$ cat config.mk
export PLATFORM = ihp-sg13g2
export DESIGN_NAME = seq_detector_param
export DESIGN_NICKNAME = d
export VERILOG_FILES = /design/src/rtl/seq_detector_param.sv
export SDC_FILE = /design/constraint.sdc
export NUM_CORES = 1
export LEC_CHECK = 0
export BUFFER_PORTS_ARGS = -buffer_cell sg13g2_buf_1
export CAP_MARGIN = 30
export CORE_AREA = 18 18 81 84
export CTS_CLUSTER_DIAMETER = 100
export DETAILED_ROUTE_END_ITERATION = 6
export DIE_AREA = 0 0 99 102
export PLACE_DENSITY = 0.56
export SKIP_LAST_GASP = 1
export SLEW_MARGIN = 10
export SYNTH_ARGS = -nofsm -noshare
export SYNTH_HDL_FRONTEND = slang
export SYNTH_SLANG_ARGS = --single-unit
$ cat constraint.sdc
create_clock -name clk -period 1.3 [get_ports clk]
set_input_delay 0.26 -clock clk [delete_from_list [all_inputs] [get_ports clk]]
set_output_delay 0.26 -clock clk [all_outputs]
set_load 0.005 [all_outputs]
$ cat src/rtl/seq_detector_param.sv
// Parametrised serial pattern detector with Mealy match flag,
// registered copy of the flag and a saturating match counter.
module seq_detector_param #(
  parameter int                 SEQ_LEN = 4,
  parameter logic [SEQ_LEN-1:0] PATTERN = 4'b1101,
  parameter int                 CNT_W   = 8
) (
  input  logic             clk,
  input  logic             reset,
  input  logic             in,
  input  logic             in_valid,
  input  logic             overlap,
  input  logic             clear,
  output logic             out,
  output logic             out_q,
  output logic [CNT_W-1:0] match_count
);

  localparam int FW = $clog2(SEQ_LEN);
  localparam logic [FW-1:0] FULL = FW'(SEQ_LEN - 1);

  logic [SEQ_LEN-2:0] hist;
  logic [SEQ_LEN-2:0] hist_n;
  logic [FW-1:0]      fill;
  logic [FW-1:0]      fill_n;
  logic [CNT_W-1:0]   cnt_n;
  logic               out_q_n;
  logic [SEQ_LEN-1:0] win;

  assign win = {hist, in};

  always_comb begin
    out = ~reset & ~clear & in_valid
        & (fill == FULL) & (win == PATTERN);
  end

  always_comb begin
    hist_n  = hist;
    fill_n  = fill;
    cnt_n   = match_count;
    out_q_n = out;
    if (clear) begin
      hist_n  = '0;
      fill_n  = '0;
      cnt_n   = '0;
      out_q_n = 1'b0;
    end else if (in_valid) begin
      // non-overlapping mode restarts from an empty window
      if (out && !overlap) begin
        fill_n = '0;
      end else begin
        hist_n = win[SEQ_LEN-2:0];
        if (fill != FULL)
          fill_n = fill + 1'b1;
      end
      if (out && match_count != '1)
        cnt_n = match_count + 1'b1;
    end
  end

  always_ff @(posedge clk) begin
    if (reset) begin
      hist        <= '0;
      fill        <= '0;
      match_count <= '0;
      out_q       <= 1'b0;
    end else begin
      hist        <= hist_n;
      fill        <= fill_n;
      match_count <= cnt_n;
      out_q       <= out_q_n;
    end
  end

endmodule

==> results of run 1 <==
==> kinds of logic after synthesis <==
kind of cell	after synthesis	share of synthesized area
AND/OR/NAND/NOR	35	0.2778
flip-flops	14	0.5250
other	1	0.005556
AO/OA/AOI/OAI	22	0.1528
buffers and inverters	7	0.03889
==> Yosys cell counts <==
| cell type | count |
|---|---|
| dfrbpq_1 | 14 |
| a21oi_1 | 11 |
| o21ai_1 | 11 |
| inv_1 | 4 |
| nand4_1 | 4 |
| nor2_1 | 4 |
| nor3_1 | 4 |
| and2_1 | 3 |
| and4_1 | 3 |
| or3_1 | 3 |
| and3_1 | 2 |
| nand2_1 | 2 |
| nand2b_1 | 2 |
| nand3b_1 | 2 |
| nor2b_1 | 2 |
| buf_1 | 1 |
| buf_4 | 1 |
| inv_2 | 1 |
| nand3_1 | 1 |
| nor2_2 | 1 |
| or2_1 | 1 |
| or4_1 | 1 |
| tiehi | 1 |
==> report_power, final <==
group / switching, mW / total [mW] / internal, mW
Clock: 0.0855 / 0.132 / 0.0466
Sequential: 0.00182 / 0.583 / 0.581
Combinational: 0.0159 / 0.0254 / 0.00947
Total: 0.103 / 0.740 / 0.637
==> layout make-up <==
cell class,instances,area (µm²),area share
clock buffer,3,27.22,0.01685
sequential,14,689.5,0.4270
tie,14,101.6,0.06292
multi-input combinational,57,562.5,0.3483
timing repair buffer,27,205.0,0.1270
inverter,5,29.03,0.01798
==> flip-flops by register name (all words and copies together), names as in the netlist <==
name / count
match_count: 8
out_q: 1
hist: 3
fill: 2
==> through the flow <==
stage | setup slack (ns) | utilization | hold slack, ns
floorplan | 0.1912 | - | 0.2750
global placement | 0.1162 | 0.3842 | 0.2906
detailed placement | 0.09963 | 0.3842 | 0.2947
CTS | 0.04722 | 0.3910 | 0.2567
global route | -0.001147 | 0.4027 | 0.2801
finish | 0.1064 | 0.4027 | 0.2707
==> path summary, 6_finish.rpt <==
check	from	to	cells past startpoint
hold reg to reg	hist[1]	hist[2]	2
hold / removal	in	hist[0]	3
setup / recovery	hist[1]	out	5
setup reg to reg	hist[1]	match_count[4]	8
==> per-layer routing <==
| layer | GRT usage | vias to the layer above | part of all wire |
|---|---|---|---|
| Metal1 | - | 362 | - |
| Metal2 | 0.08839 | 260 | 0.53 |
| Metal3 | 0.05648 | 4 | 0.45 |
| Metal4 | 0 | 0 | 0.017 |
| Metal5 | 0 | - | 0 |
==> timing repair <==
item / in CTS / in global routing
resized for setup: 0 / 2
hold buffers: 0 / 0
endpoints found under the setup margin: 0 / 1
setup buffers: 0 / 6
==> worst register-to-register path, stage delays in order (launching register included) <==
cell      delay, ns
dfrbpq_1       0.22
and4_1         0.17
nand4_1        0.12
buf_4          0.12
buf_1          0.07
buf_1          0.06
buf_2          0.09
or3_1          0.15
a21oi_1        0.07
==> placed cells by master, fill, tap and decap left out, types with 3 or more instances in the layout <==
| cell | synthesis | routed |
|---|---|---|
| and4_1 | 3 | 3 |
| dfrbpq_1 | 14 | 12 |
| a21oi_1 | 11 | 11 |
| or3_1 | 3 | 3 |
| buf_1 | 1 | 25 |
| nor3_1 | 4 | 4 |
| buf_2 | 0 | 4 |
| inv_1 | 4 | 4 |
| and2_1 | 3 | 3 |
| nor2_1 | 4 | 4 |
| o21ai_1 | 11 | 11 |
| tiehi | 1 | 14 |
| nand4_1 | 4 | 4 |
==> results.txt, run 1 <==
- Vias per Instance: 5.217
- Worst-path clk slew: 0.07 ns
* Final setup violating endpoints: 0
- The worst hold path belongs to the class in2reg.
- In the global route stage, overall resource usage came out at 0.03546.
- For this design the static power due to leakage is 152.4 nW.
- The congestion estimate from routability-driven global placement came to 0.4593.
- Broken down by cell family, the worst path's largest delay share belongs to simple AND/OR/NAND/NOR gates.
* Final max-slew violation count: 0
* Detailed-route wire length per cell: 18.76 µm
- In this run the number of H-tree levels came out at 1.
- The worst path in the final design needs a cycle of 1.194 ns, including I/O delays and setup.
- WP data arrival: 0.93 ns
* Cells traversed along the worst timing path: and4_1 -> nand4_1 -> buf_4 -> inv_2 -> buf_1
- The synthesized design contains 14 register bits.
- From bottom edge to top edge, the die measures 102 µm.
- Number of fill cells in the layout: 262
- At the end of the flow, the number of nets in the layout was 128.
- Post-Syn Area per Cell: 16.54 µm²
* Summed negative setup slack over all endpoints: 0 ns
- The number of global-route vias before repair came to 689.
* Grt total ovfl: 0
- WP data required: 1.04 ns
- Power density of the placed cells: 458.5 nW/µm²
- For the worst-skew pair, the clock arrives at the later sink with an insertion delay of 0.18 ns.
- Of the cells placed in the final design, the portion with a size suffix greater than 1 is 0.07500.
- TritonCTS clock tree: done
- Status: completed
- DIE AREA: 10100 µm²
- In the detailed route, the total length drawn on Metal3 is 1018 µm.
* Synthesis Warnings: 1
* Core footprint: 4010 µm²
* Longest Clk Path Bufs: 2
- Row generation in the floorplan step produced 17 rows.
* Top-level I/O count: 16
- Post-route antenna net violation count: 0
* Sequential-to-total area share from yosys stat: 0.5250
- Clock Sinks: 14
- Including well taps, the total number of placed cells is 111.
- On the critical path, the stage with the largest delay is an instance of dfrbpq_1.
- Input and output buffers added on the ports amount to 15.
- The number of max-fanout violations in the final report was 0.
- Headroom to the max-slew limit came out at 0.8937.
* Placed instance area: 1540 µm²
- First-pass GRT wire length: 4039 µm
* Initial core utilization: 0.3258
- Routed Wire Length: 2251 µm
- In the finished design, the share of the clock period the worst path needs comes to 0.9181.
* Transition time of the tightest slew-check pin: 0.2666 ns
- On the worst path, the slowest cell contributes a delay of 0.22 ns.
- N_diodes: 0
- For this block, the initial DRC count from the detailed router was 84.
- Detailed-routing iteration count for the pre-antenna-repair pass: 4
* Post-detailed-route DRC marker count: 0
* Final standard cell count with taps included and fillers excluded: 120
- Summing internal, switching and leakage power gives 740.4 µW.
- The die is 99 µm wide.
- Cell types occupying the most area after synthesis: dfrbpq_1 (53%), a21oi_1 (7.6%), o21ai_1 (7.6%)
- STA classifies the critical path startpoint as a flip-flop.
* Fin area: 1615 µm²
- Entering global routing, the biggest net connects 9 pins.
- Well-tap cell count: 0
* Final count of hold timing violations: 0
* Number of maximum-capacitance violations: 0
- Root cell of the clock tree: buf_2
* Largest area contributor in the synthesized netlist: dfrbpq_1
- TritonCTS buffer count: 3
- The wire-length estimate of the detail-placed layout is 1799 µm.
- In this run the worst path has a maximum fanout of 6.
* Yosys cell types: 23
- Summed over all nets, wire length on Metal4 after detailed routing comes to 38 µm.
* Gate count after technology mapping: 79
* Via total after detailed routing: 626
* DRT Metal2 WL: 1195 µm
- The area growth from synthesis to layout is 23.61%.
- Derived from the worst setup path, the maximum achievable clock frequency is 837.8 MHz.
- Setup slack on the worst reg-to-reg path comes out at 0.11 ns.
- Post-synth design cell area: 1306 µm²
* Total buffers and inverters traversed by the critical path: 3
- Kind of critical path: reg2out
- The initial antenna violation count was 0.
- Final worst clock skew: 0.007351 ns
- STA classifies the critical path endpoint as an output pin.
* Share of the synthesized area in the top cell type: 0.5250
- Peak supply drop: 2334 µV
Power figures use the tool's default switching activity.
==> inputs of run 2 (changes only) <==
==> constraint.sdc (replaced) <==
create_clock -name clk -period 1.3 [get_ports clk]
set_input_delay 0.13 -clock clk [delete_from_list [all_inputs] [get_ports clk]]
set_output_delay 0.13 -clock clk [all_outputs]
set_load 0.005 [all_outputs]
==> run 2 against run 1 <==
Sequential share of layout area rose by 1.3 points. Count of clock-buffer cells in the layout is the same. Final cell count down 5.0%. Largest power group unchanged. Worst hold slack worse by 0.14 ns. Sequential cell count unchanged. Die area stayed put. Critical path type is now reg2reg. Total power is essentially flat.
==> results.txt, run 2 (synthesis results as in run 1) <==
- Status: completed
* Width of the die: 99 µm
* Detailed-routing iteration count for the pre-antenna-repair pass: 4
- Summed negative setup slack over all endpoints: 0 ns
- The analysis attributes to cell leakage a power of 154.2 nW.
- 16 I/O pins were placed.
- Setup repair after global routing left no endpoint under its margin.
* HPWL after detailed placement: 1755 µm
- The library cells used most frequently in the layout, excluding fill and tap cells, are buf_1 (20), dfrbpq_1 (14), tiehi (14), o21ai_1 (11), a21oi_1 (11).
* Grt total ovfl: 0
- Kind of critical path: reg2reg
- The number of buffers and inverters on the critical path is 2.
* Top Registers: match_count: 8 flops, hist: 3 flops, fill: 2 flops
- The number of max-fanout violations in the final report is 0.
- In the final layout, the multi-input gates occupy 562.5 µm².
- Count of cells along the worst hold path: 3
- TritonCTS clock tree: done
- The number of global-route vias before repair was 672.
* Worst setup path start: fill[1]
* Sequential cell area: 685.8 µm²
* Share of final-layout standard cells stronger than drive strength 1: 0.05263
- Via total after detailed routing: 630
- CTS built an H-tree with a depth of 1.
- The routed design could run at a clock period as short as 1.127 ns.
* Core footprint: 4010 µm²
- Number of core rows: 17
- In the routed layout, each cell is associated on average with a via count of 5.526.
* Final worst clock skew: 0.002456 ns
- Entering global routing, the biggest net connects 9 pins.
- The critical path runs through a total of 6 cells.
- Worst path top cell family by delay: simple AND/OR/NAND/NOR gates
* Final count of hold timing violations: 0
* Crit path capture: match_count[4]
- Among all stages on the critical path, the largest delay is contributed by dfrbpq_1.
- Along the worst path, the maximum fanout reaches 7.
* Overall power after layout: 739.7 µW
* Root cell of the clock tree: buf_2
- For this run, the slowest stage of the critical path takes 0.22 ns.
- Relative to the synthesized area, the layout overhead comes to 19.44%.
- In this run the tool buffered the top-level ports with 15 buffer cells.
- Reg2Reg Setup Slack: 0.17 ns
- Peak supply drop: 3739 µV
- Final setup violating endpoints: 0
- Data on the critical path arrives at its endpoint at 1.18 ns.
- After clock tree synthesis, the clock-pin slew on the worst setup and hold paths is 0.08 ns.
- In this run the worst hold path is classified as in2reg.
* Final cycle utilization of the critical path: 0.8671
- The die covers 10100 µm².
* Number of antenna violations at the first check in global routing: 0
- Routed Wire Length: 2167 µm
- Longest Clk Path Bufs: 2
- Routability cong.: 0.4687
* Achievable frequency: 887.1 MHz
- First-pass GRT wire length: 3924 µm
- Dividing total power by cell area gives a power density of 474.1 nW/µm².
* Worst slew margin relative to its limit: 0.8909
- Metal4 WL post-DR: 59 µm
- After the last flow step, the layout net total stands at 122.
* Number of fill cells in the layout: 271
* Initial core utilization: 0.3258
- Clock Sinks: 14
- Number of maximum-capacitance violations: 0
- The worst register-to-register path begins at fill[1].
- Post-route antenna net violation count: 0
- Global-route total usage across every layer: 0.03515
- Iteration-0 DRC Markers: 56
- STA classifies the critical path endpoint as a flip-flop.
* Reg-to-reg critical path endpoint: match_count[4]
- WP data required: 1.36 ns
- The critical path goes through and4_1 -> nand4_1 -> buf_2 -> buf_1 -> or3_1 -> a21oi_1.
- After clock tree synthesis, the repair step resized 0 gates.
- Dividing the detail-routed wire length by the instance count gives 19.01 µm.
- At the pin with the least slew margin, the transition time is 0.2736 ns.
- The number of hold buffers added after CTS was 0.
- Final max-slew violation count: 0
- For this block, wires on Metal2 add up to 1104 µm.
- Top register by number of flip-flops: match_count
* Post-detailed-route DRC marker count: 0
- The die is 102 µm tall.
- The routed design uses 1004 µm of Metal3 wire.
* Launching element type of the critical path: flip-flop
* Well-tap cell count: 0
- Buffers inserted during clock tree synthesis total 3.
- N_diodes: 0
- Most frequent standard cell in the layout excluding fill and tap cells: buf_1
- For the worst flop-to-flop path, the logic depth is 6.
* Post-CTS setup buffers: 0
- The clock reaches the later pin of the worst-skew pair after 0.18 ns.
* Flip-flop count of the largest register after layout: 8
-- run 2: changes by cell type in the layout (fill, tap and decap cells not counted) --
cell / before / now
dfrbpq_2: 2 / 0
dfrbpq_1: 12 / 14
buf_1: 25 / 20
buf_4: 1 / 0
-- run 2: per-layer routing --
layer,part of all wire,global-route usage
Metal3,0.46,0.05611
Metal5,0,0
Metal4,0.027,0
Metal2,0.51,0.08745
-- run 2: per-stage QoR --
step           hold WS (ns)    util  instance area (µm²)  setup slack [ns]  instances
4_1_cts              0.1198  0.3891                 1560            0.1537        114
3_5_place_dp         0.3012  0.3824                 1533            0.1917        111
5_1_grt              0.1109  0.3891                 1560           0.03329        114
2_1_floorplan        0.2399       -                 1401            0.2694         92
3_3_place_gp         0.2908  0.3824                 1533            0.2120        111
6_report             0.1276  0.3891                 1560            0.1727        114
-- run 2: final cells by class --
| cell class | count | share of cell area |
|---|---|---|
| clock buffers | 3 | 0.01744 |
| inverters | 5 | 0.01860 |
| tie cells | 14 | 0.06512 |
| flip-flops and latches | 14 | 0.4395 |
| repair buffers | 21 | 0.09884 |
| multi-input cells | 57 | 0.3605 |
-- run 2: worst min path at each step --
stage	startpoint	endpoint	slack, ns
global placement	fill[1]	fill[1]	0.29
CTS	in	hist[0]	0.12
detailed placement	fill[1]	fill[1]	0.30
global route	in	hist[0]	0.11
finish	in	hist[0]	0.13
floorplan	in_valid	hist[2]	0.24
-- run 2: where the power goes --
part | internal, mW | switching, mW
Combinational | 0.00933 | 0.0161
Clock | 0.0466 | 0.0851
Sequential | 0.581 | 0.00187
-- run 2: tightest hold or removal path, delay by kind of cell --
family | cells | cell delay [ns]
AND/OR/NAND/NOR | 2 | 0.09
buffers and inverters | 1 | 0.06
==> inputs of run 3 (changes only) <==
--- a/config.mk
+++ b/config.mk
@@ -5,15 +5,17 @@
 export SDC_FILE = /design/constraint.sdc
 export NUM_CORES = 1
 export LEC_CHECK = 0
+export ABC_AREA = 1
 export BUFFER_PORTS_ARGS = -buffer_cell sg13g2_buf_1
 export CAP_MARGIN = 30
 export CORE_AREA = 18 18 81 84
 export CTS_CLUSTER_DIAMETER = 100
 export DETAILED_ROUTE_END_ITERATION = 6
 export DIE_AREA = 0 0 99 102
-export PLACE_DENSITY = 0.56
+export PLACE_DENSITY = 0.59
 export SKIP_LAST_GASP = 1
 export SLEW_MARGIN = 10
 export SYNTH_ARGS = -nofsm -noshare
 export SYNTH_HDL_FRONTEND = slang
 export SYNTH_SLANG_ARGS = --single-unit
+export TNS_END_PERCENT = 30
==> run 3 against run 2 <==
Combinational power is 6% lower. Wire length up 1.8%. Setup slack gained 0.054 ns. Final cell count rose by 11%. Critical endpoint is now hist[1]. Critical path type unchanged. Largest power group unchanged. Highest routed layer unchanged.
==> results.txt, run 3 <==
- Number of maximum-capacitance violations: 0
* Top-level I/O count: 16
* Routability cong.: 0.4540
- The clock passes through at most 2 buffers.
- After layout, the design draws a total of 734.0 µW.
* Flip-flop count of the largest register after layout: 8
- In the routed design, unresolved DRC markers number 0.
- Number of core rows: 17
- TritonCTS built the clock tree.
* Share of the synthesized area in the top cell type: 0.4935
- For this block, the initial DRC count from the detailed router was 46.
- Worst Setup End Kind: flip-flop
- Post-CTS repair changed the size of 0 cells.
* Summed negative setup slack over all endpoints: 0 ns
- N_diodes: 0
- The count of nets left with antenna violations once routing finished came out at 0.
* Crit path max fanout: 6
* Grt total ovfl: 0
- In the final layout, the registers with the most flip-flops are match_count: 8 flops, hist: 3 flops, fill: 2 flops.
* Minimum clock period after layout: 1.073 ns
* Number of buffer cells added on primary ports: 15
- First-pass GRT wire length: 3686 µm
- By count the netlist is led by dfrbpq_1 (14), nand2_1 (14), nand3_1 (14).
- In this run the horizontal extent of the chip is 99 µm.
* Kind of critical path: reg2reg
* Main synth FF type: dfrbpq_1
- Buffers inserted to repair hold after CTS numbered 0.
- Final max-slew violation count: 0
- Synthesized flop and latch total: 14
- Relative to the synthesized area, the layout overhead comes to 17.62%.
- In this run, CTS created clock tree buffers numbering 3.
- After technology mapping, the gate count stands at 94.
- Final setup violating endpoints: 0
* H-tree depth: 1
- The min-delay analysis places its worst path in the category in2reg.
- The final layout contains routed wiring with a total length of 2205 µm.
- In this run the cell area of the synthesized design comes to 1390 µm².
* Most frequent standard cell in the layout excluding fill and tap cells: buf_1
- The flow ran to the end, and the final reports show no timing, DRC or antenna violations.
- After the last flow step, the layout net total stands at 135.
- Share of final-layout standard cells stronger than drive strength 1: 0.1102
- Well-tap cell count: 0
- Leaving out fill and tap cells, the most frequent cells in the layout are buf_1 (18), nand3_1 (14), nand2_1 (14), dfrbpq_1 (14), tiehi (14).
* Number of fill cells in the layout: 265
- Transition time of the tightest slew-check pin: 0.3332 ns
* WP data required: 1.35 ns
- Leakage Power: 148.2 nW
- Headroom to the max-slew limit came out at 0.8671.
- The clock net in this run drives a total of 14 sinks.
* Final cycle utilization of the critical path: 0.8254
- The worst setup path is launched from a flip-flop.
- Largest net degree at the start of global routing: 9
- Via total after detailed routing: 646
- The die covers 10100 µm².
- The cell sitting at the root of the clock tree is a buf_2.
* Vias in the first global route: 620
* Achievable frequency: 931.9 MHz
- Counting distinct cell types in the post-synthesis netlist gives 19.
* Detailed-routing iteration count for the pre-antenna-repair pass: 3
- On the final layout, the worst clock skew is 0.002812 ns.
- After clock tree synthesis, the clock-pin slew on the worst setup and hold paths is 0.08 ns.
- Global-route total usage across every layer: 0.03369
* Sequential-to-total area share from yosys stat: 0.4935
* Synthesis Warnings: 1
- After synthesis, the mean cell area works out to 14.79 µm².
- The initial utilization of the core area, before any placement, comes to 0.3466.
- Floorplan die height: 102 µm
- At the end of the flow the core is filled with cells to 0.4077.
- Unrepaired setup endpoints after global routing: no
- Dividing total power by cell area gives a power density of 449.0 nW/µm².
- The number of max-fanout violations in the final report was 0.
* Vias per Instance: 5.087
* Cell types occupying the most area after synthesis: dfrbpq_1 (49%), nand3_1 (9.1%), nand2_1 (7.3%)
- The clock reaches the later pin of the worst-skew pair after 0.17 ns.
- Post-CTS setup buffers: 0
- Detailed-route wire length per cell: 17.36 µm
- The largest total area in the synthesized netlist belongs to dfrbpq_1.
- Data arrives at the worst endpoint at 1.12 ns.
- The initial antenna violation count was 0.
* Core footprint: 4010 µm²
- VDD sags by at most 1689 µV.
* Final count of hold timing violations: 0
* Top register by number of flip-flops: match_count
* HPWL after detailed placement: 1811 µm
==> run 3: worst max-delay path, cell delays in order (launching register included) <==
cell	delay (ns)
dfrbpq_1	0.22
nand2_1	0.06
inv_1	0.05
nand3_1	0.12
nor2_2	0.15
nand2_2	0.11
nand2_1	0.08
nand2_1	0.07
a21oi_1	0.08
==> run 3: cells by family after synthesis <==
logic type	after synthesis	share of synthesized area
AND/OR/NAND/NOR	50	0.3172
buffers and inverters	15	0.06136
flip-flops	14	0.4935
AO/OA/AOI/OAI	11	0.09138
XOR/XNOR	3	0.03133
other	1	0.005222
==> run 3: metrics by stage <==
step           worst slack, ns  hold slack (ns)  area, µm²  cells
6_report                0.2270           0.1556       1635    127
3_3_place_gp            0.2289           0.2969       1608    124
5_1_grt                0.04287           0.1585       1635    127
2_1_floorplan           0.3270           0.2484       1484    107
4_1_cts                 0.2222           0.1460       1635    127
3_5_place_dp            0.2187           0.3069       1608    124
==> run 3: cell type report <==
type / instances / area (µm²) / area share
Inverter: 14 / 78.02 / 0.04772
Clock buffer: 3 / 27.22 / 0.01665
Multi-Input combinational cell: 64 / 611.5 / 0.3740
Sequential cell: 14 / 685.8 / 0.4195
Tie cell: 14 / 101.6 / 0.06215
Timing Repair Buffer: 18 / 130.6 / 0.07991
==> run 3: worst paths after layout <==
kind | cells past startpoint | to | slack (ns) | from
worst min register to register | 2 | match_count[6] | 0.33 | match_count[7]
worst max register to register | 8 | hist[1] | 0.23 | fill[0]
worst max-delay path | 8 | hist[1] | 0.23 | fill[0]
worst min-delay path | 4 | match_count[6] | 0.16 | clear
==> run 3: power by group <==
group	switching (mW)	internal, mW
Combinational	0.0172	0.00673
Clock	0.0830	0.0466
Sequential	0.00146	0.579
Total	0.102	0.632
==> run 3: metal layers <==
metal / global-route usage / vias up / wire [µm]
Metal4: 0 / 0 / 10
Metal5: 0 / - / 0
Metal1: - / 371 / -
Metal3: 0.05203 / 4 / 912
Metal2: 0.08604 / 271 / 1282
